===== config.mk =====
export PLATFORM = asap7
export DESIGN_NAME = sync_fifo_stream_reader
export DESIGN_NICKNAME = d
export VERILOG_FILES = /design/src/rtl/sync_fifo_stream_reader.sv
export SDC_FILE = /design/constraint.sdc
export NUM_CORES = 1
export LEC_CHECK = 0
export BUFFER_PORTS_ARGS = -buffer_cell BUFx4_ASAP7_75t_R
export CAP_MARGIN = 20
export CORE_MARGIN = 1.5
export CORE_UTILIZATION = 50
export CORNER = WC
export CTS_CLUSTER_DIAMETER = 10
export CTS_CLUSTER_SIZE = 25
export DETAILED_ROUTE_END_ITERATION = 10
export PLACE_DENSITY = 0.78
export SLEW_MARGIN = 30
export SYNTH_ARGS = -nofsm -noshare
export SYNTH_HDL_FRONTEND = slang
export SYNTH_SLANG_ARGS = --single-unit
export TNS_END_PERCENT = 50

===== constraint.sdc =====
# times in ps, capacitances in fF
create_clock -name clk_i -period 350 [get_ports clk_i]
set_input_delay 70 -clock clk_i [delete_from_list [all_inputs] [get_ports clk_i]]
set_output_delay 70 -clock clk_i [all_outputs]
set_load 3 [all_outputs]

===== src/rtl/sync_fifo_stream_reader.sv =====
// -----------------------------------------------------------------------------
// sync_fifo_stream_reader
//
// Drain stage for a synchronous FIFO with registered (non-FWFT) read data.
// Read requests are issued early enough to keep one word per cycle flowing.
// The one-cycle read latency is absorbed by a 2-entry skid buffer. Words are
// presented as a valid/ready stream, and last_o marks every PACKET_LEN-th word.
//
// Parameters
//   DATA_WIDTH      word width, equal to the upstream FIFO width
//   PACKET_LEN      words per packet (1..65535)
//
// Ports
//   clk_i           clock, rising edge
//   rst_i           synchronous active-high reset
//   fifo_empty_i    upstream FIFO empty flag
//   fifo_rd_data_i  upstream read data, valid the cycle after fifo_read_o
//   fifo_read_o     read request to the upstream FIFO (combinational)
//   flush_i         discard buffered and in-flight words
//   ready_i         sink ready
//   valid_o         stream word valid (registered)
//   data_o          stream word (registered)
//   last_o          final word of a packet (registered, qualified by valid_o)
//
// Optional feature, macro SYNC_FIFO_STREAM_READER_STATS_EN:
//   beat_count_o    saturating count of accepted words
//   stall_count_o   saturating count of cycles with valid_o & !ready_i
//   Only rst_i clears these counters; flush_i does not.
// -----------------------------------------------------------------------------
module sync_fifo_stream_reader #(
   parameter int DATA_WIDTH = 32,
   parameter int PACKET_LEN = 8
) (
   input  logic                  clk_i,
   input  logic                  rst_i,
   input  logic                  fifo_empty_i,
   input  logic [DATA_WIDTH-1:0] fifo_rd_data_i,
   output logic                  fifo_read_o,
   input  logic                  flush_i,
   input  logic                  ready_i,
   output logic                  valid_o,
   output logic [DATA_WIDTH-1:0] data_o,
   output logic                  last_o
`ifdef SYNC_FIFO_STREAM_READER_STATS_EN
  ,output logic [15:0]           beat_count_o,
   output logic [15:0]           stall_count_o
`endif
);

   localparam int BEAT_W = (PACKET_LEN > 1) ? $clog2(PACKET_LEN) : 1;
   localparam logic [BEAT_W-1:0] LAST_BEAT = BEAT_W'(PACKET_LEN - 1);

   logic [1:0]            occ_r;
   logic                  pend_r;
   logic [BEAT_W-1:0]     beat_r;
   logic [DATA_WIDTH-1:0] data0_r;
   logic [DATA_WIDTH-1:0] data1_r;
   logic                  valid_r;
   logic                  last_r;

   logic                  pop_s;
   logic [1:0]            level_s;
   logic                  read_s;
   logic [1:0]            tail_s;
   logic [1:0]            occ_n_s;
   logic [BEAT_W-1:0]     beat_n_s;
   logic [DATA_WIDTH-1:0] data0_n_s;
   logic [DATA_WIDTH-1:0] data1_n_s;

   // Read request: a new read is allowed only if the buffer will still have
   // room once every outstanding word has landed. occ + pend never exceeds 2,
   // so a 2-bit level is wide enough.
   always_comb begin
      pop_s   = valid_r & ready_i;
      level_s = occ_r + {1'b0, pend_r} - {1'b0, pop_s};
      read_s  = ~rst_i & ~flush_i & ~fifo_empty_i & (level_s < 2'd2);
   end

   assign fifo_read_o = read_s;

   // Next skid contents: shift on pop first, then the arriving word lands in
   // the first free slot behind whatever is left.
   always_comb begin
      data0_n_s = data0_r;
      data1_n_s = data1_r;
      tail_s    = occ_r - {1'b0, pop_s};
      if (pop_s) begin
         data0_n_s = data1_r;
      end else begin
         data0_n_s = data0_r;
      end
      if (pend_r) begin
         if (tail_s == 2'd0) begin
            data0_n_s = fifo_rd_data_i;
         end else begin
            data1_n_s = fifo_rd_data_i;
         end
      end else begin
         data1_n_s = data1_r;
      end
      if (flush_i) begin
         occ_n_s = 2'd0;
      end else begin
         occ_n_s = tail_s + {1'b0, pend_r};
      end
   end

   // Packet position: a pop advances the position and flush restarts the packet.
   // A word popped in the flush cycle has still been delivered.
   always_comb begin
      beat_n_s = beat_r;
      if (flush_i) begin
         beat_n_s = {BEAT_W{1'b0}};
      end else if (pop_s) begin
         if (beat_r == LAST_BEAT) begin
            beat_n_s = {BEAT_W{1'b0}};
         end else begin
            beat_n_s = beat_r + BEAT_W'(1);
         end
      end else begin
         beat_n_s = beat_r;
      end
   end

   // State and output registers. valid/last are computed from the next state,
   // so the outputs never depend combinationally on ready_i.
   always_ff @(posedge clk_i) begin
      if (rst_i) begin
         occ_r   <= 2'd0;
         pend_r  <= 1'b0;
         beat_r  <= {BEAT_W{1'b0}};
         data0_r <= {DATA_WIDTH{1'b0}};
         data1_r <= {DATA_WIDTH{1'b0}};
         valid_r <= 1'b0;
         last_r  <= 1'b0;
      end else begin
         occ_r   <= occ_n_s;
         pend_r  <= read_s;
         beat_r  <= beat_n_s;
         data0_r <= data0_n_s;
         data1_r <= data1_n_s;
         valid_r <= (occ_n_s != 2'd0);
         last_r  <= (occ_n_s != 2'd0) & (beat_n_s == LAST_BEAT);
      end
   end

   assign valid_o = valid_r;
   assign data_o  = data0_r;
   assign last_o  = last_r;

`ifdef SYNC_FIFO_STREAM_READER_STATS_EN
   logic [15:0] beat_cnt_r;
   logic [15:0] stall_cnt_r;

   // Saturating transfer and stall counters, unaffected by flush.
   always_ff @(posedge clk_i) begin
      if (rst_i) begin
         beat_cnt_r  <= 16'h0000;
         stall_cnt_r <= 16'h0000;
      end else begin
         if (pop_s && (beat_cnt_r != 16'hFFFF)) begin
            beat_cnt_r <= beat_cnt_r + 16'h0001;
         end else begin
            beat_cnt_r <= beat_cnt_r;
         end
         if (valid_r && !ready_i && (stall_cnt_r != 16'hFFFF)) begin
            stall_cnt_r <= stall_cnt_r + 16'h0001;
         end else begin
            stall_cnt_r <= stall_cnt_r;
         end
      end
   end

   assign beat_count_o  = beat_cnt_r;
   assign stall_count_o = stall_cnt_r;
`endif

endmodule

==> impl_metrics.tcl <==
set metrics [dict create \
    critPathCaptureType "output port" \
    critical_path_arrival_ps 379 \
    min_period_ps 449 \
    crit_path_max_incr_delay_ps 100 \
    place_inst 590 \
    grt.total_usage_pct 7.69 \
    grt_max_degree 45 \
    hold_violations 0 \
    drcViolationCount 0 \
    worst_setup_path_start_kind "flop" \
    fp.dieH_um 13.9 \
    syn_area_sq_um 59.0 \
    gr-total-overflow 0 \
    p_per_area_nw_per_um2 6070 \
    crit_required_ps 280 \
    path_cells "INVx2, AND4x1, OR3x1, AND4x2, BUFx6f" \
    power_uw 427 \
    cts_buffer_depth 2 \
    skew_ps 5.50 \
    place.gp.congestion 0.510 \
    postSynthAreaPerCell_sq_um 0.122 \
    core_region_area_sq_um 114 \
    synth_warnings 1 \
    seq_area_frac_synth_pct 35.6 \
    hp-class "primary input to flop" \
    initial_core_util_pct 51.9 \
    utilization_pct 61.8 \
    worst_pin_slew_ps 161 \
    clock_latency_ps 90 \
    dieArea_sq_um 192 \
    htreeDepth 3 \
    grt_pass1_wl_um 1980 \
    syn_nets 519 \
    violations "setup timing" \
    final_layout_size_suffix_gt1_share_pct 59.4 \
    final_common_cell "OA211x2" \
    rsz0062_at_grt "yes" \
    hpwl_um 839 \
    port_buffers 71 \
    grt_pass1_vias 4171 \
    antennaDiodeCount 0 \
    path_clk_slew_ps 34 \
    first_pass_iters 4 \
    finalSetupViolCount 70 \
    tritoncts "built" \
    crit_fanout 4 \
    fillers 549 \
    syn_inst 482 \
    maxSlewViolCount 0 \
    via_per_inst 7.19 \
    final_cell_mix "OA211x2 (97), BUFx4 (79), DFFHQNx1 (71)" \
    final_area_sq_um 70.3 \
    rows 39 \
    final_cells 634 \
    slew_headroom_pct 49.8 \
    drtIter0Drc 138 \
    maxCapViolations 0 \
    wire_per_inst_um 2.00 \
    cellLeakagePower_uw 1.15 \
    status "finished with violations" \
    vias 4560 \
    numCtsBuffers 9 \
    hold_ws_ps 6.68 \
    ys_ff_latch 72 \
    ant_nets 0 \
    cpMaxStageDelayCell "DFFHQNx1" \
    place_area_sq_um 64.7 \
    post-route-period-util_pct 128 \
    root_buffer "BUFx4" \
    fmax_mhz 2230 \
    nNetsFinal 588 \
    wl_um 1270 \
    area_growth_pct 19.1 \
    worstSetupPathType "flop to output port" \
    fp.dieW_um 13.9 \
    setup_ws_ps -98.6 \
    cts_sinks 72 \
    multi_input_area_sq_um 27.2 \
    io_pins 72 \
    irDropWorstVdd_v 0.00389 \
    seqCellArea_sq_um 21.0 \
    synthDistinctLibCells 29 \
]
metrics by stage:
stage                     setup WS (ps)  setup TNS (ps)
after detailed placement          -20.4           -1009
final                             -98.6           -4665
after global placement            -11.8            -636
after CTS                         -96.5           -4662
after global routing               -112           -5281
after floorplan                   -35.9           -1830
sequential cells by signal (all words and copies together), names as in the netlist:
signal / count
valid_o: 1
data_o: 32
beat_r: 3
last_o: 1
data1_r: 32
occ_r: 2
pend_r: 1
cell type report:
| type | instances | share of cell area, % |
|---|---|---|
| Tap cell | 78 | 3.24 |
| Clock buffer | 14 | 2.72 |
| Sequential cell | 72 | 29.9 |
| Multi-Input combinational cell | 258 | 38.7 |
| Timing Repair Buffer | 137 | 20.5 |
| Clock inverter | 2 | 0.249 |
| Inverter | 73 | 4.65 |
worst max-delay path: cells and delay by family (launching register included):
kind,cells,cell delay (ps)
buf+inv,2,48
simple gates,3,140
flops,1,100
Yosys cell counts:
master    instances  area, sq um
AND2x2           34         2.97
BUFx12f           2        0.525
OR2x2             1       0.0875
BUFx4f            3        0.350
XNOR2x2           2        0.321
OR5x1             1        0.117
AND5x1            1        0.117
BUFx3            22         1.92
NOR3x2            1        0.292
OR4x1            29         2.96
AO21x2           30         3.06
AOI21x1           1        0.117
AND4x1            4        0.408
BUFx6f           15         2.19
INVx1            72         3.15
AOI211x1          1        0.175
OA211x2          97         11.3
XOR2x2            1        0.160
AND3x1            5        0.437
DFFHQNx1         72         21.0
OR3x1             3        0.262
INVx2             1       0.0583
NOR2x1            2        0.175
AND4x2            1        0.117
AO21x1           35         3.06
OR4x2             3        0.350
NAND2x1           2        0.175
OAI21x1           4        0.467
BUFx2            37         2.70
layer usage:
layer / wire (um) / vias up / track usage, %
M1: - / 1789 / -
M4: 139 / 53 / 2.40
M3: 663 / 290 / 16.5
M7: 0 / - / 0
M2: 419 / 2428 / 16.1
M5: 43 / 0 / 2.15
M6: 0 / 0 / 0
kinds of logic after synthesis:
| group | share of synthesized area (%) |
|---|---|
| AOI/OAI and AO/OA | 30.8 |
| buffers and inverters | 18.4 |
| and+or+nand+nor | 14.3 |
| DFF | 35.6 |
| xor gates and xnor gates | 0.815 |
timing repair:
action,4_1_cts,5_1_grt
cloned,3,5
endpoints found under the hold margin,0,1
endpoints found under the setup margin,65,69
hold buffers,0,1
gates resized for setup,18,28
pin swaps,4,16
setup buffers,14,11
power breakdown:
group,switching (uW),total [uW],internal (uW)
clock,67.7,150,82.4
sequential,1.76,202,200
combinational,32.8,75.1,41.4
path summary, 6_finish.rpt:
path                                          startpoint                  endpoint  slack [ps]  cells after the start
worst max-delay path                  valid_o$_SDFF_PP0_               fifo_read_o         -99                      5
worst min register to register  data1_r[11]$_SDFFE_PP0P_  data1_r[11]$_SDFFE_PP0P_         103                      2
worst min-delay path                               rst_i       occ_r[1]$_SDFF_PP0_           7                      2
worst max register to register       occ_r[0]$_SDFF_PP0_     data_o[11]$_SDFF_PP0_         -82                      7
Note: power is estimated with default switching activity, not from simulation.
